The PDK used here is IHP SG13G2 with a modified .lib file: the timing, capacitance and power values were changed, while the .lef, .gds and wire RC files are unchanged. All results below are for the modified .lib, and differ from what the original PDK gives.

File: src/rtl/arb_requester.sv
// arb_requester: FIFO-buffered arbiter requester that streams bounded bursts onto a shared bus
module arb_requester #(
    parameter int DATA_W    = 8,
    parameter int DEPTH     = 4,
    parameter int BURST_LEN = 2
) (
    input  logic                       clk_i,
    input  logic                       rst_i,
    input  logic                       in_valid_i,
    input  logic [DATA_W-1:0]          in_data_i,
    output logic                       in_ready_o,
    output logic                       req_o,
    input  logic                       gnt_i,
    output logic                       out_valid_o,
    output logic [DATA_W-1:0]          out_data_o,
    output logic                       out_last_o,
    output logic [$clog2(DEPTH):0]     count_o
);
    localparam int AW = $clog2(DEPTH);
    localparam int CW = AW + 1;
    localparam int BW = $clog2(BURST_LEN + 1);

    typedef enum logic [1:0] {IDLE, REQ, XFER} state_t;

    state_t            state_q, state_d;
    logic [AW-1:0]     wr_ptr_q, wr_ptr_d, rd_ptr_q, rd_ptr_d;
    logic [CW-1:0]     count_q, count_d;
    logic [BW-1:0]     beat_q, beat_d;
    logic [DATA_W-1:0] mem_q [DEPTH];
    logic              push, pop, empty;

    // Handshake decode: ready/count from registered state only, bus outputs follow gnt_i combinationally
    always_comb begin
        empty       = count_q == '0;
        in_ready_o  = count_q < CW'(DEPTH);
        push        = in_valid_i & in_ready_o;
        req_o       = state_q != IDLE;
        out_valid_o = (state_q == XFER) & gnt_i & ~empty;
        out_last_o  = out_valid_o & ((beat_q == BW'(BURST_LEN - 1)) | (count_q == CW'(1)));
        out_data_o  = mem_q[rd_ptr_q];
        pop         = out_valid_o;
        count_o     = count_q;
    end

    // FIFO pointer and occupancy update; pointers wrap naturally at DEPTH
    always_comb begin
        wr_ptr_d = push ? wr_ptr_q + 1'b1 : wr_ptr_q;
        rd_ptr_d = pop ? rd_ptr_q + 1'b1 : rd_ptr_q;
        count_d  = count_q + CW'(push) - CW'(pop);
    end

    // Next state: last word forces a one-cycle IDLE gap; losing the grant falls back to REQ
    always_comb begin
        state_d = state_q;
        beat_d  = beat_q;
        case (state_q)
            IDLE: state_d = empty ? IDLE : REQ;
            REQ: begin
                state_d = gnt_i ? XFER : REQ;
                beat_d  = gnt_i ? '0 : beat_q;
            end
            XFER: begin
                state_d = !gnt_i ? REQ : ((out_last_o || empty) ? IDLE : XFER);
                beat_d  = (gnt_i && !out_last_o && !empty) ? beat_q + 1'b1 : beat_q;
            end
            default: state_d = IDLE;
        endcase
    end

    // Control registers; reset flushes the FIFO and abandons any burst in progress
    always_ff @(posedge clk_i or posedge rst_i) begin
        if (rst_i) begin
            state_q  <= IDLE;
            wr_ptr_q <= '0;
            rd_ptr_q <= '0;
            count_q  <= '0;
            beat_q   <= '0;
        end else begin
            state_q  <= state_d;
            wr_ptr_q <= wr_ptr_d;
            rd_ptr_q <= rd_ptr_d;
            count_q  <= count_d;
            beat_q   <= beat_d;
        end
    end

    // Word storage needs no reset: occupancy alone decides what is valid
    always_ff @(posedge clk_i) begin
        if (push) mem_q[wr_ptr_q] <= in_data_i;
    end
endmodule

File: config.mk
export PLATFORM = ihp-sg13g2
export DESIGN_NAME = arb_requester
export DESIGN_NICKNAME = d
export VERILOG_FILES = /design/src/rtl/arb_requester.sv
export SDC_FILE = /design/constraint.sdc
export NUM_CORES = 1
export LEC_CHECK = 0
export BUFFER_PORTS_ARGS = -buffer_cell sg13g2_buf_2
export CAP_MARGIN = 30
export CELL_PAD_IN_SITES_DETAIL_PLACEMENT = 1
export CELL_PAD_IN_SITES_GLOBAL_PLACEMENT = 1
export CORE_MARGIN = 30
export CORE_UTILIZATION = 44
export CTS_CLUSTER_SIZE = 8
export DETAILED_ROUTE_END_ITERATION = 10
export LIB_FILES = /design/modified/sg13g2_stdcell_typ_1p20V_25C.lib
export PLACE_DENSITY = 0.76
export SKIP_CTS_REPAIR_TIMING = 1
export SLEW_MARGIN = 20
export SYNTH_ARGS = -nofsm -noshare
export SYNTH_HDL_FRONTEND = slang
export SYNTH_SLANG_ARGS = --single-unit
File: constraint.sdc
create_clock -name clk_i -period 0.8 [get_ports clk_i]
set_input_delay 0.04 -clock clk_i [delete_from_list [all_inputs] [get_ports clk_i]]
set_output_delay 0.04 -clock clk_i [all_outputs]
set_load 0.05 [all_outputs]
File: ihp-sg13g2_excerpts/config.mk
# Excerpt of ihp-sg13g2/config.mk
# A value set with ?= is a default, which the design's own settings replace.
export DONT_USE_CELLS += \
sg13g2_lgcp_1 \
sg13g2_sighold \
sg13g2_slgcp_1 \
sg13g2_dfrbp_2
export IO_PLACER_V ?= Metal2
export IO_PLACER_H ?= Metal3
export MIN_ROUTING_LAYER    ?= Metal2
export MAX_ROUTING_LAYER    ?= Metal5
File: ihp-sg13g2_excerpts/tech.lef
# Excerpt of ihp-sg13g2/lef/sg13g2_tech.lef
LAYER Metal2
  TYPE ROUTING ;
  DIRECTION VERTICAL ;
  PITCH 0.48 ;
  WIDTH 0.20 ;
END Metal2
LAYER Metal3
  TYPE ROUTING ;
  DIRECTION HORIZONTAL ;
  PITCH 0.42 ;
  WIDTH 0.20 ;
END Metal3
LAYER Metal4
  TYPE ROUTING ;
  DIRECTION VERTICAL ;
  PITCH 0.48 ;
  WIDTH 0.20 ;
END Metal4
LAYER Metal5
  TYPE ROUTING ;
  DIRECTION HORIZONTAL ;
  PITCH 0.42 ;
  WIDTH 0.20 ;
END Metal5
# Excerpt of ihp-sg13g2/lef/sg13g2_stdcell.lef
SITE CoreSite
  CLASS CORE ;
  SIZE 0.48 BY 3.78 ;
END CoreSite
File: ihp-sg13g2_excerpts/setRC.tcl
# Excerpt of ihp-sg13g2/setRC.tcl
# kohm/um and pF/um, for estimates until the routed wires are extracted.
set_layer_rc -layer Metal2 -resistance 2.53519E-03 -capacitance 1.69121E-04
set_layer_rc -layer Metal3 -resistance 1.54329E-03 -capacitance 1.82832E-04
set_layer_rc -layer Metal4 -resistance 6.31424E-04 -capacitance 1.66454E-04
set_layer_rc -layer Metal5 -resistance 6.84051E-04 -capacitance 8.57431E-05
set_wire_rc -signal -resistance 2.07259E-03 -capacitance 1.73072E-04
set_wire_rc -clock -resistance 2.48603E-03 -capacitance 1.44812E-04
File: ihp-sg13g2_excerpts/modified/cells.lib
/* modified .lib: these are not the original PDK's values */
/* Excerpt of the modified library that the flow read. It holds, for a selection of cell families,
   the type with the most instances after synthesis of run 1. It also covers part of the worst setup
   path after layout of run 1. Delay tables are given for some arcs of that path, cut to the rows
   and columns near its slews and loads. Of an arc's conditions, only those that set its delay on
   the path are kept. The other tables are samples, cut to their first index points. Everything else
   is left out. */
/* /design/modified/sg13g2_stdcell_typ_1p20V_25C.lib (modified) */
library (sg13g2_stdcell_typ_1p20V_25C) {
  delay_model : table_lookup;
  capacitive_load_unit (1,pf);
  leakage_power_unit : "1pW";
  time_unit : "1ns";
  voltage_unit : "1V";
  input_threshold_pct_fall : 50;
  input_threshold_pct_rise : 50;
  nom_voltage : 1.2;
  output_threshold_pct_fall : 50;
  output_threshold_pct_rise : 50;
  slew_lower_threshold_pct_fall : 20;
  slew_lower_threshold_pct_rise : 20;
  slew_upper_threshold_pct_fall : 80;
  slew_upper_threshold_pct_rise : 80;
  power_lut_template (POWER_7x7ds1) {
    variable_1 : input_transition_time;
    variable_2 : total_output_net_capacitance;
  }
  lu_table_template (TIMING_DELAY_7x7ds1) {
    variable_1 : input_net_transition;
    variable_2 : total_output_net_capacitance;
  }
  power_lut_template (passive_POWER_7x1ds1) {
    variable_1 : input_transition_time;
  }
  cell (sg13g2_a21oi_1) {
    area : 9.072;
    cell_leakage_power : 130.504;
    pin (Y) {
      direction : "output";
      function : "!((A1*A2)+B1)";
      max_capacitance : 0.3;
      timing () {
        related_pin : "A1";
        timing_sense : negative_unate;
        timing_type : combinational;
        cell_rise (TIMING_DELAY_7x7ds1) {
          index_1 ("0.0186, 0.0966");
          index_2 ("0.001, 0.0234");
          values ( \
            "0.0516012, 0.196573", \
            "0.0799126, 0.232278" \
          );
        }
      }
    }
    pin (A1) {
      direction : "input";
      capacitance : 0.00271253;
    }
    pin (A2) {
      direction : "input";
      capacitance : 0.00274454;
    }
    pin (B1) {
      direction : "input";
      capacitance : 0.00259046;
    }
  }
  cell (sg13g2_and2_1) {
    area : 9.072;
    cell_leakage_power : 220.176;
    pin (X) {
      direction : "output";
      function : "(A*B)";
      max_capacitance : 0.3;
      timing () {
        related_pin : "A";
        timing_sense : positive_unate;
        timing_type : combinational;
        cell_rise (TIMING_DELAY_7x7ds1) {
          index_1 ("0.0186, 0.0966");
          index_2 ("0.001, 0.0234, 0.039");
          values ( \
            "0.0490601, 0.0999607, 0.132301", \
            "0.0728805, 0.124501, 0.156785" \
          );
        }
      }
    }
    pin (A) {
      direction : "input";
      capacitance : 0.00269511;
    }
    pin (B) {
      direction : "input";
      capacitance : 0.00268829;
    }
  }
  cell (sg13g2_buf_8) {
    area : 23.5872;
    cell_leakage_power : 1073.67;
    pin (X) {
      direction : "output";
      function : "A";
      max_capacitance : 2.4;
      timing () {
        related_pin : "A";
        timing_sense : positive_unate;
        timing_type : combinational;
        cell_rise (TIMING_DELAY_7x7ds1) {
          index_1 ("0.0186, 0.0966, 0.174");
          index_2 ("0.001, 0.1872");
          values ( \
            "0.0586639, 0.135147", \
            "0.0983624, 0.17608", \
            "0.12419, 0.203969" \
          );
        }
        cell_fall (TIMING_DELAY_7x7ds1) {
          index_1 ("0.0186, 0.0966");
          index_2 ("0.001, 0.1872");
          values ( \
            "0.0661928, 0.135013", \
            "0.105208, 0.175299" \
          );
        }
      }
    }
    pin (A) {
      direction : "input";
      capacitance : 0.00702394;
    }
  }
  cell (sg13g2_dfrbpq_1) {
    area : 48.9888;
    cell_leakage_power : 454.359;
    pin (Q) {
      direction : "output";
      function : "IQ";
      max_capacitance : 0.3;
    }
    pin (CLK) {
      direction : "input";
      capacitance : 0.00290816;
      internal_power () {
        rise_power (passive_POWER_7x1ds1) {
          index_1 ("0.0186, 0.0966");
          values ( \
            "0.00994212, 0.00959445" \
          );
        }
      }
    }
    pin (D) {
      direction : "input";
      capacitance : 0.0014906;
    }
    pin (RESET_B) {
      direction : "input";
      capacitance : 0.00534099;
    }
    ff (IQ,IQN) {
      clear : "RESET_B'";
      clocked_on : "CLK";
      next_state : "D";
    }
  }
  cell (sg13g2_dfrbpq_2) {
    area : 50.8032;
    pin (Q) {
      direction : "output";
      function : "IQ";
      max_capacitance : 0.6;
      timing () {
        related_pin : "CLK";
        timing_sense : non_unate;
        timing_type : rising_edge;
        cell_rise (TIMING_DELAY_7x7ds1) {
          index_1 ("0.0186, 0.0966, 0.174");
          index_2 ("0.001, 0.0468, 0.078, 0.1296");
          values ( \
            "0.145707, 0.208143, 0.246039, 0.308338", \
            "0.178374, 0.240803, 0.278671, 0.341051", \
            "0.200722, 0.263137, 0.300969, 0.363235" \
          );
        }
      }
    }
    pin (CLK) {
      direction : "input";
      capacitance : 0.00291801;
    }
    pin (D) {
      direction : "input";
      capacitance : 0.00149444;
    }
    pin (RESET_B) {
      direction : "input";
      capacitance : 0.00538726;
    }
    ff (IQ,IQN) {
      clear : "RESET_B'";
      clocked_on : "CLK";
      next_state : "D";
    }
  }
  cell (sg13g2_inv_1) {
    area : 5.4432;
    cell_leakage_power : 65.5233;
    pin (Y) {
      direction : "output";
      function : "!(A)";
      max_capacitance : 0.3;
      timing () {
        related_pin : "A";
        timing_sense : negative_unate;
        timing_type : combinational;
        cell_rise (TIMING_DELAY_7x7ds1) {
          index_1 ("0.0186, 0.0966, 0.174");
          index_2 ("0.001, 0.0234");
          values ( \
            "0.0213873, 0.0882928", \
            "0.0414267, 0.132474", \
            "0.0514377, 0.167471" \
          );
        }
      }
    }
    pin (A) {
      direction : "input";
      capacitance : 0.00341227;
    }
  }
  cell (sg13g2_mux2_1) {
    area : 18.144;
    cell_leakage_power : 288.217;
    pin (X) {
      direction : "output";
      function : "(!S*A0)+(S*A1)";
      max_capacitance : 0.3;
      internal_power () {
        related_pin : "S";
        rise_power (POWER_7x7ds1) {
          index_1 ("0.0186, 0.0966, 0.174");
          index_2 ("0.001, 0.0234, 0.039");
          values ( \
            "0.00798756, 0.00832249, 0.00834669", \
            "0.00790718, 0.00822512, 0.00827651", \
            "0.00787972, 0.00813536, 0.00818957" \
          );
        }
      }
    }
    pin (A0) {
      direction : "input";
      capacitance : 0.00286397;
    }
    pin (A1) {
      direction : "input";
      capacitance : 0.00297115;
    }
    pin (S) {
      direction : "input";
      capacitance : 0.00520182;
    }
  }
  cell (sg13g2_mux4_1) {
    area : 38.1024;
    pin (X) {
      direction : "output";
      function : "(A0*(!S0*!S1))+(A1*(S0*!S1))+(A2*(!S0*S1))+(A3*(S0*S1))";
      max_capacitance : 0.3;
      timing () {
        related_pin : "S0";
        timing_sense : negative_unate;
        timing_type : combinational;
        when : "(A2 * !A3 * S1)";
        cell_fall (TIMING_DELAY_7x7ds1) {
          index_1 ("0.0186, 0.0966");
          index_2 ("0.001, 0.0234");
          values ( \
            "0.175352, 0.248201", \
            "0.210985, 0.283708" \
          );
        }
      }
    }
    pin (A0) {
      direction : "input";
      capacitance : 0.00286587;
    }
    pin (A1) {
      direction : "input";
      capacitance : 0.00284253;
    }
    pin (A2) {
      direction : "input";
      capacitance : 0.00286448;
    }
    pin (A3) {
      direction : "input";
      capacitance : 0.00292809;
    }
    pin (S0) {
      direction : "input";
      capacitance : 0.00849624;
    }
    pin (S1) {
      direction : "input";
      capacitance : 0.00516859;
    }
  }
  cell (sg13g2_nand3b_1) {
    area : 12.7008;
    cell_leakage_power : 123.762;
    pin (Y) {
      direction : "output";
      function : "!(!A_N*B*C)";
      max_capacitance : 0.3;
      timing () {
        related_pin : "A_N";
        timing_sense : positive_unate;
        timing_type : combinational;
        cell_rise (TIMING_DELAY_7x7ds1) {
          index_1 ("0.0186, 0.0966, 0.174");
          index_2 ("0.001, 0.0234, 0.039");
          values ( \
            "0.0538097, 0.11711, 0.159575", \
            "0.0865801, 0.150501, 0.193109", \
            "0.107391, 0.171745, 0.21441" \
          );
        }
      }
    }
    pin (A_N) {
      direction : "input";
      capacitance : 0.00228924;
    }
    pin (B) {
      direction : "input";
      capacitance : 0.00306228;
    }
    pin (C) {
      direction : "input";
      capacitance : 0.00307954;
    }
  }
  cell (sg13g2_nor2b_1) {
    area : 9.072;
    cell_leakage_power : 187.572;
    pin (Y) {
      direction : "output";
      function : "!(A+!B_N)";
      max_capacitance : 0.3;
      timing () {
        related_pin : "A";
        timing_sense : negative_unate;
        timing_type : combinational;
        cell_rise (TIMING_DELAY_7x7ds1) {
          index_1 ("0.0186, 0.0966, 0.174");
          index_2 ("0.001, 0.0234");
          values ( \
            "0.0215464, 0.102534", \
            "0.035535, 0.12405", \
            "0.0430759, 0.144449" \
          );
        }
      }
    }
    pin (A) {
      direction : "input";
      capacitance : 0.00318659;
    }
    pin (B_N) {
      direction : "input";
      capacitance : 0.00246986;
    }
  }
  cell (sg13g2_o21ai_1) {
    area : 9.072;
    cell_leakage_power : 116.509;
    pin (Y) {
      direction : "output";
      function : "!((A1+A2)*B1)";
      max_capacitance : 0.3;
      timing () {
        related_pin : "A1";
        timing_sense : negative_unate;
        timing_type : combinational;
        cell_rise (TIMING_DELAY_7x7ds1) {
          index_1 ("0.0186, 0.0966, 0.174");
          index_2 ("0.001, 0.0234, 0.039");
          values ( \
            "0.0521364, 0.174429, 0.258168", \
            "0.0743717, 0.199705, 0.283664", \
            "0.0888295, 0.221337, 0.305603" \
          );
        }
      }
    }
    pin (A1) {
      direction : "input";
      capacitance : 0.0034727;
    }
    pin (A2) {
      direction : "input";
      capacitance : 0.00344082;
    }
    pin (B1) {
      direction : "input";
      capacitance : 0.00330592;
    }
  }
  cell (sg13g2_or2_1) {
    area : 9.072;
    cell_leakage_power : 94.2139;
    pin (X) {
      direction : "output";
      function : "(A+B)";
      max_capacitance : 0.3;
      timing () {
        related_pin : "A";
        timing_sense : positive_unate;
        timing_type : combinational;
        cell_rise (TIMING_DELAY_7x7ds1) {
          index_1 ("0.0186, 0.0966");
          index_2 ("0.001, 0.0234, 0.039");
          values ( \
            "0.062567, 0.135799, 0.184009", \
            "0.103819, 0.177631, 0.225901" \
          );
        }
      }
    }
    pin (A) {
      direction : "input";
      capacitance : 0.00237;
    }
    pin (B) {
      direction : "input";
      capacitance : 0.00220524;
    }
  }
  cell (sg13g2_tiehi) {
    area : 7.2576;
    cell_leakage_power : 76.0666;
    pin (L_HI) {
      direction : "output";
      function : "1";
    }
  }
  cell (sg13g2_xnor2_1) {
    area : 14.5152;
    cell_leakage_power : 181.133;
    pin (Y) {
      direction : "output";
      function : "!(A^B)";
      max_capacitance : 0.3;
      timing () {
        related_pin : "A";
        timing_sense : non_unate;
        timing_type : combinational;
        cell_rise (TIMING_DELAY_7x7ds1) {
          index_1 ("0.0186, 0.0966");
          index_2 ("0.001, 0.0234");
          values ( \
            "0.0407971, 0.139811", \
            "0.0614534, 0.163937" \
          );
        }
      }
      internal_power () {
        related_pin : "B";
        rise_power (POWER_7x7ds1) {
          index_1 ("0.0186, 0.0966, 0.174");
          index_2 ("0.001, 0.0234");
          values ( \
            "0.00827285, 0.00823846", \
            "0.00792217, 0.00808612", \
            "0.00792797, 0.00810062" \
          );
        }
      }
    }
    pin (A) {
      direction : "input";
      capacitance : 0.00489096;
    }
    pin (B) {
      direction : "input";
      capacitance : 0.00442683;
    }
  }
}
(results with the modified .lib)
---- Use of the excerpt's cells after synthesis of run 1 ----
instances and area
  cell              count  total area (um2)
  dfrbpq_1          43     2106.5
  mux2_1            32     580.6
  mux4_1            8      304.8
  inv_1             6      32.7
  nor2b_1           5      45.4
  xnor2_1           4      58.1
  a21oi_1           3      27.2
  and2_1            3      27.2
  o21ai_1           3      27.2
  nand3b_1          2      25.4
  or2_1             2      18.1
  buf_8             1      23.6
  tiehi             1      7.3
  other types (16)  27     288.5
  all cells         140    3572.5

---- Slew, load and delay along the final worst setup path of run 1 ----
Extracted parasitics: loads include the wires, and delays are computed at the effective capacitance, not at the whole load.
start of the path
  path kind ............................... flip-flop to output port
  clock arrival at the launching flip-flop .. 0.2358 ns
arcs
  cell      pins      edge in and out  wire delay to the input (ns)  slew at the input (ns)  fanout  output load (pF)  arc delay (ns)
  dfrbpq_2  CLK to Q  rise to rise     0.0000                        0.0481                  5       0.0489            0.2225
  buf_8     A to X    rise to rise     0.0008                        0.0926                  2       0.0221            0.1051
  mux4_1    S0 to X   rise to fall     0.0001                        0.0288                  1       0.0098            0.2086
  buf_8     A to X    fall to fall     0.0001                        0.0519                  1       0.0540            0.1021
at the end point
  data arrival time ....................... 0.8763 ns
  data required time ...................... 0.7600 ns
  slack ................................... -0.1163 ns

(results with the modified .lib)
==> impl_metrics.env, run 1 <==
export IMPL_violations="negative setup slack"
export IMPL_clkSinkCount=43
export IMPL_drt_pass1_iter_count=4
export IMPL_vdd_ir_drop_max_mv=8.47
export IMPL_metal3WireLength_um=2750
export IMPL_slowest_delay_ps=220
export IMPL_hold_ws_ps=12.3
export IMPL_row_count=23
export IMPL_gr_usage_all_layers=0.0402
export IMPL_fmaxAchievable_mhz=1090
export IMPL_nFillCells=441
export IMPL_multiInputGateArea_sq_um=1420
export IMPL_hpwlAfterDp_um=5020
export IMPL_fin_crit_ps=916
export IMPL_yosys_warnings=1
export IMPL_synth_cell_type_count=29
export IMPL_powerDensity_nw_per_um2=1590
export IMPL_post_synth_inst_count=140
export IMPL_netlist_top_cell_by_area="sg13g2_dfrbpq_1"
export IMPL_syn_area_sq_um=3570
export IMPL_total_area_of_sequential_cells_sq_um=2120
export IMPL_period_share=1.15
export IMPL_drv_slew=0
export IMPL_tapCellCount=0
export IMPL_min_delay_path_depth=2
export IMPL_floorplan_die_area_sq_um=22500
export IMPL_final_common_cell="sg13g2_dfrbpq_1"
export IMPL_post_layout_total_power_w=0.00795
export IMPL_routed_via_count=1420
export IMPL_final_util=0.641
export IMPL_clock_tree_from_tritoncts="done"
export IMPL_port_buffers=26
export IMPL_timing_setup_critical_path_class="flip-flop to output pin"
export IMPL_routabilityCongestion=0.495
export IMPL_cell_chain_of_the_critical_path="buf_8 -> mux4_1 -> buf_8"
export IMPL_final_net_count=258
export IMPL_hp_start="in_data_i[6]"
export IMPL_hold_class="input port to flip-flop"
export IMPL_boundaryPins=27
export IMPL_r2r_setup_slack_ps=-60
export IMPL_synth_sequential_area_ratio=0.590
export IMPL_route_final_wire_length_um=6930
export IMPL_crit_slowest_cell="sg13g2_dfrbpq_2"
export IMPL_run_status="finished with violations"
export IMPL_clk_root_buffer_cell="sg13g2_buf_4"
export IMPL_placeableCoreArea_sq_um=7800
export IMPL_pin_count_of_the_biggest_net_entering_global_routing=9
export IMPL_finalClockSkew_ps=4.27
export IMPL_cp_max_fo=5
export IMPL_timing_critical_path_from="rd_ptr_q[0]$_DFFE_PP0P_"
export IMPL_dr_first_iter_drc_count=97
export IMPL_final_cell_mix="37 x sg13g2_dfrbpq_1, 32 x sg13g2_mux2_1, 32 x sg13g2_tiehi"
export IMPL_synth_top_cells_by_area="sg13g2_dfrbpq_1 59%, sg13g2_mux2_1 16%, sg13g2_mux4_1 8.5%"
export IMPL_final_setup_violation_count=33
export IMPL_timing_final_ws_setup_ps=-116
export IMPL_drive_above_1_share=0.311
export IMPL_cts_buffers_inserted=9
export IMPL_metal2_wire_length_um=4070
export IMPL_htree_levels=3
export IMPL_number_of_max_fanout_violations_in_the_final_report=0
export IMPL_drtAntennaViolNets=0
export IMPL_r2r_start="state_q[0]$_DFF_PP0_"
export IMPL_critical_path_reg2reg_endpoint="rd_ptr_q[1]$_DFFE_PP0P_"
export IMPL_antenna_violations_before_repair=0
export IMPL_total_leakage_power_nw=249
export IMPL_n_antenna_cell=0
export IMPL_tns_ps=-2130
export IMPL_area_growth_pct=40.1
export IMPL_slew_headroom=0.929
export IMPL_remaining_drc_errors=0
export IMPL_cts_root_to_sink_buffers=2
export IMPL_crit_path_end_kind="output pin"
export IMPL_worstRegToRegCells=7
export IMPL_grt_pass1_vias=1482
export IMPL_routed_length_on_metal4_um=106
export IMPL_globalRouteOverflowTotal=0
export IMPL_yosys_area_top_type_share=0.590
export IMPL_clk_pin_slew_worst_paths_ps=50
export IMPL_postSynth_topFlopCell="sg13g2_dfrbpq_1"
export IMPL_preCtsSetupSlack_ps=-15.1
export IMPL_required_time_of_the_worst_setup_path_ps=760
export IMPL_highest_layer="Metal4"
export IMPL_setup_crit_start_kind="flip-flop"
export IMPL_drv_max_cap_violation_count=0
export IMPL_final_hold_violation_count=0
export IMPL_grt_setup_unrepaired="true"
export IMPL_critical_path_top_cell_by_count="sg13g2_buf_8"
export IMPL_detail_route_wl_per_cell_um=27.6
export IMPL_worst_slew_pin_slew_ps=178
export IMPL_worstHoldEndpoint="mem_q[3][6]$_DFFE_PP_"
export IMPL_grt_pass1_wl_um=9640
export IMPL_chip_height_um=150
export IMPL_floorplan_die_width_um=150
export IMPL_clock_latency_ps=240
export IMPL_postSynthRegisterBits=43
export IMPL_floorplan_initialDensity=0.458
export IMPL_mean_instance_size_in_the_synthesized_netlist_sq_um=25.5
export IMPL_timing_critical_path_arrival_ps=880
export IMPL_via_per_inst=5.66
==> layout make-up <==
type                    instances  share of cell area
repair buffers                 67               0.195
inverters                       6             0.00942
tie cells                      32              0.0464
multi-input cells              87               0.283
flip-flops and latches         43               0.423
clock buffers                  16              0.0435
==> flip-flops by register name, summed over array words and instances, names as in the netlist <==
signal,count
wr_ptr_q,2
mem_q,32
rd_ptr_q,2
beat_q,2
state_q,2
count_o,3
==> Yosys cell counts (3+ instances only) <==
cell type        number
sg13g2_a21oi_1        3
sg13g2_mux2_1        32
sg13g2_o21ai_1        3
sg13g2_and2_1         3
sg13g2_nor2b_1        5
sg13g2_nor2_1         3
sg13g2_inv_1          6
sg13g2_xnor2_1        4
sg13g2_dfrbpq_1      43
sg13g2_nor3_1         3
sg13g2_mux4_1         8
==> through the flow <==
stage / area [sq um] / instances
after floorplan: 3830 / 171
final: 5010 / 251
after global placement: 4190 / 214
after global routing: 5010 / 251
after detailed placement: 4190 / 214
after CTS: 4400 / 230
==> worst max-delay path: cells and delay by family (launching register included) <==
kind | cells | cell delay (ps)
flip-flops | 1 | 220
buffers and inverters | 2 | 210
multiplexers | 1 | 210
==> worst max-delay path by stage <==
stage | depth (start not counted) | endpoint | slack, ps
2_1_floorplan | 4 | mem_q[0][0]$_DFFE_PP_ | -10
3_3_place_gp | 5 | mem_q[0][2]$_DFFE_PP_ | 30
3_5_place_dp | 4 | count_o[1]$_DFF_PP0_ | -20
4_1_cts | 5 | out_last_o | -280
5_1_grt | 5 | out_last_o | -180
6_report | 3 | out_data_o[0] | -120
==> power breakdown <==
| part | internal [W] | switching, W |
|---|---|---|
| Combinational | 0.00173 | 0.00118 |
| Clock | 0.000664 | 0.000506 |
| Sequential | 0.00351 | 0.000359 |
==> cells by family after synthesis <==
family	Yosys count	synth area share
other	1	0.00203
xor gates and xnor gates	6	0.0244
DFF	43	0.590
muxes	40	0.248
and+or+nand+nor	31	0.0863
AOI/OAI and AO/OA	10	0.0294
buffers and inverters	9	0.0203
==> routing by layer <==
metal	global-route usage	up-vias
Metal1	-	732
Metal2	0.105	660
Metal3	0.0606	28
Metal4	0	0
Metal5	0	-
Note: power is estimated with default switching activity, not from simulation.
==> run 2: changes to the inputs <==
--- a/config.mk
+++ b/config.mk
@@ -10,11 +10,11 @@
 export CELL_PAD_IN_SITES_DETAIL_PLACEMENT = 1
 export CELL_PAD_IN_SITES_GLOBAL_PLACEMENT = 1
 export CORE_MARGIN = 30
-export CORE_UTILIZATION = 44
+export CORE_UTILIZATION = 45
 export CTS_CLUSTER_SIZE = 8
 export DETAILED_ROUTE_END_ITERATION = 10
 export LIB_FILES = /design/modified/sg13g2_stdcell_typ_1p20V_25C.lib
-export PLACE_DENSITY = 0.76
+export PLACE_DENSITY = 0.75
 export SKIP_CTS_REPAIR_TIMING = 1
 export SLEW_MARGIN = 20
 export SYNTH_ARGS = -nofsm -noshare
==> constraint.sdc (replaced) <==
create_clock -name clk_i -period 0.9 [get_ports clk_i]
set_input_delay 0.045 -clock clk_i [delete_from_list [all_inputs] [get_ports clk_i]]
set_output_delay 0.045 -clock clk_i [all_outputs]
set_load 0.05 [all_outputs]
(results with the modified .lib)
==> run 2 against run 1 <==
  * Final cell count decreased by 8.4%
  * Global-route usage rose by 0.21 points
  * Largest cell class unchanged
  * Register-to-register slack improved by 100 ps
  * Via count is 8.6% lower
  * Highest routed layer unchanged
  * Combinational power decreased by 24%
  * Non-clock buffer count decreased by 21
  * The flow now finishes without violations
  * Largest power group unchanged
  * Sequential share of layout area grew 3.6 points
  * Worst hold slack better by 3.9 ps
  * Final area down 8.0%
==> impl_metrics.env, run 2 (same netlist as run 1, synthesis figures left out) <==
export IMPL_clockPowerShare=0.157
export IMPL_clock_latency_ps=240
export IMPL_worst_slew_pin_slew_ps=236
export IMPL_final_hold_violation_count=0
export IMPL_share_seq_of_total_power=0.510
export IMPL_timing_setup_critical_path_class="flip-flop to output pin"
export IMPL_drive_above_1_share=0.261
export IMPL_via_per_inst=5.64
export IMPL_number_of_max_fanout_violations_in_the_final_report=0
export IMPL_remaining_drc_errors=0
export IMPL_tapCellCount=0
export IMPL_pin_count_of_the_biggest_net_entering_global_routing=9
export IMPL_grt_setup_unrepaired="true"
export IMPL_floorplan_initialDensity=0.463
export IMPL_r2r_start="state_q[0]$_DFF_PP0_"
export IMPL_drv_slew=0
export IMPL_place_detailed_instances=204
export IMPL_grt_pass1_vias=1416
export IMPL_worstRegToRegCells=5
export IMPL_final_cell_mix="40 x sg13g2_dfrbpq_1, 32 x sg13g2_mux2_1, 32 x sg13g2_tiehi"
export IMPL_nFillCells=460
export IMPL_htree_levels=3
export IMPL_fmaxAchievable_mhz=1140
export IMPL_detail_route_wl_per_cell_um=29.4
export IMPL_final_common_cell="sg13g2_dfrbpq_1"
export IMPL_largest_reg_flops=32
export IMPL_final_cells=230
export IMPL_floorplan_die_area_sq_um=22200
export IMPL_area_growth_pct=28.8
export IMPL_finalClockSkew_ps=7.40
export IMPL_r2r_setup_slack_ps=40
export IMPL_net_switching_power_w=0.00173
export IMPL_dr_first_iter_drc_count=92
export IMPL_preCtsSetupSlack_ps=31.4
export IMPL_min_delay_path_depth=2
export IMPL_required_time_of_the_worst_setup_path_ps=850
export IMPL_clkSinkCount=43
export IMPL_route_final_wire_length_um=6770
export IMPL_vdd_ir_drop_max_mv=13.3
export IMPL_gr_usage_all_layers=0.0423
export IMPL_cts_buffers_inserted=9
export IMPL_power_frac_comb=0.334
export IMPL_fin_crit_ps=878
export IMPL_period_share=0.976
export IMPL_placed_area_sq_um=4080
export IMPL_routabilityCongestion=0.479
export IMPL_row_count=23
export IMPL_hold_class="input port to flip-flop"
export IMPL_timing_final_ws_setup_ps=21.5
export IMPL_run_status="finished clean"
export IMPL_hp_start="in_data_i[4]"
export IMPL_n_antenna_cell=0
export IMPL_placeableCoreArea_sq_um=7720
export IMPL_worstHoldEndpoint="mem_q[3][4]$_DFFE_PP_"
export IMPL_setup_crit_start_kind="flip-flop"
export IMPL_slew_headroom=0.906
export IMPL_powerDensity_nw_per_um2=1440
export IMPL_total_leakage_power_nw=262
export IMPL_drtAntennaViolNets=0
export IMPL_clock_tree_from_tritoncts="done"
export IMPL_routed_via_count=1298
export IMPL_critical_path_reg2reg_endpoint="count_o[1]$_DFF_PP0_"
export IMPL_cp_max_fo=3
export IMPL_hold_ws_ps=16.2
export IMPL_cts_root_to_sink_buffers=2
export IMPL_grt_pass1_wl_um=10100
export IMPL_floorplan_die_width_um=149
export IMPL_largest_register="mem_q"
export IMPL_port_buffers=26
export IMPL_clk_root_buffer_cell="sg13g2_buf_4"
export IMPL_chip_height_um=149
export IMPL_globalRouteOverflowTotal=0
export IMPL_p_sw_frac=0.260
export IMPL_final_setup_violation_count=0
export IMPL_postLayoutCellArea_sq_um=4600
export IMPL_clk_pin_slew_worst_paths_ps=50
export IMPL_drt_pass1_iter_count=4
export IMPL_antenna_violations_before_repair=0
export IMPL_cellInternalPower_w=0.00491
export IMPL_hpwlAfterDp_um=5010
export IMPL_drv_max_cap_violation_count=0
export IMPL_final_net_count=237
export IMPL_boundaryPins=27
export IMPL_timing_critical_path_arrival_ps=830
export IMPL_crit_path_end_kind="output pin"
## run 2: changes by cell type in the layout (fill, tap and decap cells not counted), moves of 2 or more
cell / before / now
sg13g2_buf_1: 18 / 10
sg13g2_buf_2: 20 / 22
sg13g2_buf_8: 20 / 9
sg13g2_dfrbpq_1: 37 / 40
sg13g2_dfrbpq_2: 6 / 3
sg13g2_dlygate4sd3_1: 8 / 4
sg13g2_nand2_1: 0 / 2
sg13g2_nand2_2: 3 / 1
## run 2: area by class of cell
class,instances,area [sq um],area share
Inverter,6,38.1,0.00828
Sequential cell,43,2110,0.459
Timing Repair Buffer,46,610,0.132
Tie cell,32,232,0.0505
Multi-Input combinational cell,87,1390,0.303
Clock buffer,16,218,0.0473
## run 2: power groups by stage
stage	registers [W]	clock network, W	logic [W]
finish	0.00339	0.00104	0.00222
global route	0.00344	0.00114	0.00236
CTS	0.00337	0.00106	0.00189
detailed placement	0.00341	0	0.00187
global placement	0.00337	0	0.00181
floorplan	0.00340	0	0.00138
## run 2: per-stage QoR
stage,utilization,setup TNS [ps],total power (W)
global placement,0.529,0,0.00518
detailed placement,0.529,0,0.00528
CTS,0.557,-1480,0.00632
finish,0.596,0,0.00665
global route,0.596,-348,0.00694
floorplan,-,0,0.00478
## run 2: per-layer routing
layer   part of all wire  track usage  wire length [um]  up-vias
Metal5                 0            0                 0        -
Metal4             0.016            0               111        0
Metal3              0.41       0.0635              2760       17
Metal2              0.58        0.111              3890      589
Metal1                 -            -                 -      692
## run 2: worst max-delay path by stage
stage | from | to | slack, ps | cells past startpoint
after detailed placement | count_o[2]$_DFF_PP0_ | mem_q[0][3]$_DFFE_PP_ | 30 | 4
after CTS | state_q[0]$_DFF_PP0_ | out_last_o | -200 | 5
after global routing | state_q[0]$_DFF_PP0_ | out_last_o | -50 | 5
final | rd_ptr_q[0]$_DFFE_PP0P_ | out_data_o[7] | 20 | 3
after floorplan | count_o[0]$_DFF_PP0_ | out_last_o | 20 | 4
after global placement | count_o[2]$_DFF_PP0_ | mem_q[0][2]$_DFFE_PP_ | 60 | 4
## run 2: critical path, cell delays in order, from the launching register on
cell and delay [ps]:
sg13g2_dfrbpq_2 190, sg13g2_buf_8 90, sg13g2_mux4_1 210, sg13g2_buf_8 100
==> run 3: changes to the inputs <==
--- a/config.mk
+++ b/config.mk
@@ -5,8 +5,9 @@
 export SDC_FILE = /design/constraint.sdc
 export NUM_CORES = 1
 export LEC_CHECK = 0
+export ABC_AREA = 1
 export BUFFER_PORTS_ARGS = -buffer_cell sg13g2_buf_2
-export CAP_MARGIN = 30
+export CAP_MARGIN = 20
 export CELL_PAD_IN_SITES_DETAIL_PLACEMENT = 1
 export CELL_PAD_IN_SITES_GLOBAL_PLACEMENT = 1
 export CORE_MARGIN = 30
@@ -14,7 +15,7 @@
 export CTS_CLUSTER_SIZE = 8
 export DETAILED_ROUTE_END_ITERATION = 10
 export LIB_FILES = /design/modified/sg13g2_stdcell_typ_1p20V_25C.lib
-export PLACE_DENSITY = 0.75
+export PLACE_DENSITY = 0.79
 export SKIP_CTS_REPAIR_TIMING = 1
 export SLEW_MARGIN = 20
 export SYNTH_ARGS = -nofsm -noshare
(results with the modified .lib)
==> run 3 against run 2 <==
  * The flow now finishes with violations (negative setup slack)
  * Highest routed layer unchanged
  * Critical path depth rose by 1
  * Largest power group unchanged
  * Sequential share of layout area fell by 1.8 points
  * Wire length rose by 13%
  * First-iteration DRC count fell by 4.3%
  * Final cell count rose by 40%
  * Non-clock buffer count rose by 13
  * Via count rose by 34%
  * Combinational power rose by 61%
==> impl_metrics.env, run 3 <==
export IMPL_synth_cell_type_count=24
export IMPL_placeableCoreArea_sq_um=7850
export IMPL_grt_setup_unrepaired="true"
export IMPL_via_per_inst=5.43
export IMPL_cts_buffers_inserted=9
export IMPL_slowest_delay_ps=210
export IMPL_violations="negative setup slack"
export IMPL_final_hold_violation_count=0
export IMPL_critical_path_buf_inv_count=2
export IMPL_clk_root_buffer_cell="sg13g2_buf_4"
export IMPL_final_cells=321
export IMPL_route_final_wire_length_um=7670
export IMPL_largest_reg_flops=32
export IMPL_drv_max_cap_violation_count=0
export IMPL_pin_count_of_the_biggest_net_entering_global_routing=9
export IMPL_final_net_count=330
export IMPL_post_synth_inst_count=225
export IMPL_clock_tree_from_tritoncts="done"
export IMPL_n_antenna_cell=0
export IMPL_netlist_top_cell_by_area="sg13g2_dfrbpq_1"
export IMPL_run_status="finished with violations"
export IMPL_timing_setup_critical_path_class="flip-flop to output pin"
export IMPL_drv_slew=0
export IMPL_timing_critical_path_arrival_ps=910
export IMPL_number_of_max_fanout_violations_in_the_final_report=0
export IMPL_dr_first_iter_drc_count=88
export IMPL_grt_pass1_vias=1765
export IMPL_clkSinkCount=43
export IMPL_antenna_violations_before_repair=0
export IMPL_fmaxAchievable_mhz=1050
export IMPL_clock_latency_ps=230
export IMPL_cell_chain_of_the_critical_path="buf_4 -> a21oi_1 -> a22oi_1 -> buf_8"
export IMPL_worst_slew_pin_slew_ps=212
export IMPL_drive_above_1_share=0.271
export IMPL_yosys_area_top_type_share=0.568
export IMPL_cts_root_to_sink_buffers=2
export IMPL_clk_pin_slew_worst_paths_ps=50
export IMPL_required_time_of_the_worst_setup_path_ps=850
export IMPL_grt_pass1_wl_um=11200
export IMPL_hp_start="gnt_i"
export IMPL_floorplan_initialDensity=0.473
export IMPL_postSynthRegisterBits=43
export IMPL_routed_via_count=1743
export IMPL_chip_height_um=151
export IMPL_finalClockSkew_ps=8.77
export IMPL_boundaryPins=27
export IMPL_floorplan_die_area_sq_um=22700
export IMPL_syn_area_sq_um=3710
export IMPL_crit_path_end_kind="output pin"
export IMPL_final_common_cell="sg13g2_a21oi_1"
export IMPL_crit_slowest_cell="sg13g2_dfrbpq_2"
export IMPL_synth_top_cells_by_count="50 x sg13g2_a21oi_1, 46 x sg13g2_nor2_1, 43 x sg13g2_dfrbpq_1"
export IMPL_final_cell_mix="46 x sg13g2_a21oi_1, 45 x sg13g2_nor2_1, 38 x sg13g2_dfrbpq_1"
export IMPL_place_detailed_instances=295
export IMPL_powerDensity_nw_per_um2=1770
export IMPL_total_leakage_power_nw=235
export IMPL_timing_final_ws_setup_ps=-50.3
export IMPL_detail_route_wl_per_cell_um=23.9
export IMPL_routabilityCongestion=0.490
export IMPL_row_count=23
export IMPL_mean_instance_size_in_the_synthesized_netlist_sq_um=16.5
export IMPL_gr_usage_all_layers=0.0455
export IMPL_final_setup_violation_count=8
export IMPL_yosys_warnings=1
export IMPL_area_growth_pct=29.5
export IMPL_r2r_start="wr_ptr_q[0]$_DFFE_PP0P_"
export IMPL_drt_pass1_iter_count=4
export IMPL_cp_max_fo=6
export IMPL_setup_crit_start_kind="flip-flop"
export IMPL_floorplan_die_width_um=151
export IMPL_drtAntennaViolNets=0
export IMPL_period_share=1.06
export IMPL_timing_critical_path_from="rd_ptr_q[0]$_DFFE_PP0P_"
export IMPL_fin_crit_ps=950
export IMPL_hold_ws_ps=15.9
export IMPL_hpwlAfterDp_um=5600
export IMPL_remaining_drc_errors=0
export IMPL_synth_sequential_area_ratio=0.568
export IMPL_tapCellCount=0
export IMPL_hold_class="input port to flip-flop"
export IMPL_htree_levels=3
export IMPL_globalRouteOverflowTotal=0
export IMPL_synth_most_common_cell="sg13g2_a21oi_1"
export IMPL_port_buffers=26
export IMPL_vdd_ir_drop_max_mv=25.4
export IMPL_critical_path_top_delay_family="buffers and inverters"
export IMPL_nFillCells=537
export IMPL_slew_headroom=0.916
export IMPL_largest_register="mem_q"
export IMPL_r2r_setup_slack_ps=10
export IMPL_postSynth_topFlopCell="sg13g2_dfrbpq_1"
export IMPL_synth_top_cells_by_area="sg13g2_dfrbpq_1 57%, sg13g2_a21oi_1 12%, sg13g2_nor2_1 9.0%"
==> run 3: changes by cell type after synthesis, sizes merged, moves of 7 or more <==
cell and delta:
inv +19, mux2 -32, a21oi +48, nor2 +42, a22oi +7, nand2 +15, mux4 -8
==> run 3: worst paths after layout <==
check | endpoint | cells past startpoint
hold / removal | state_q[0]$_DFF_PP0_ | 4
setup reg to reg | mem_q[1][1]$_DFFE_PP_ | 5
min in group asynchronous | beat_q[0]$_DFFE_PP0P_ | 2
setup / recovery | out_data_o[7] | 4
hold reg to reg | mem_q[3][1]$_DFFE_PP_ | 2
max in group asynchronous | wr_ptr_q[1]$_DFFE_PP0P_ | 3
==> run 3: kinds of logic after synthesis <==
group / share of synthesized area
AOI/OAI and AO/OA: 0.152
and+or+nand+nor: 0.183
xor gates and xnor gates: 0.0196
buffers and inverters: 0.0749
DFF: 0.568
other: 0.00196
==> run 3: worst min-delay path, cell delays in order <==
cell,delay [ps]
sg13g2_buf_2,70
sg13g2_a21oi_1,40
sg13g2_nor2_1,30
sg13g2_inv_1,30
==> run 3: stage by stage <==
stage                      util  setup slack, ps  TNS [ps]  power, W  instance area [sq um]
after detailed placement  0.536             88.3         0   0.00658                   4200
after floorplan               -             5.75         0   0.00575                   3940
after global placement    0.536              129         0   0.00649                   4200
final                     0.612            -50.3      -236   0.00848                   4800
after global routing      0.612             -142     -1030   0.00896                   4800
after CTS                 0.562             -191     -1260   0.00761                   4410
==> run 3: where the power goes <==
group | switching, W | internal (W) | total (W)
Clock | 0.000437 | 0.000566 | 0.00100
Sequential | 0.000437 | 0.00347 | 0.00391
Combinational | 0.00197 | 0.00161 | 0.00358
==> run 3: metal layers <==
metal,global-route usage,vias up,wire length (um)
Metal1,-,922,-
Metal2,0.120,798,4390
Metal3,0.0682,23,3070
Metal4,0,0,207
Metal5,0,-,0
==> run 3: final cells by class <==
type	instances	area, sq um	share of cell area
Sequential cell	43	2120	0.440
Clock buffer	14	203	0.0423
Timing Repair Buffer	59	724	0.151
Tie cell	32	232	0.0484
Inverter	25	149	0.0310
Multi-Input combinational cell	148	1380	0.287
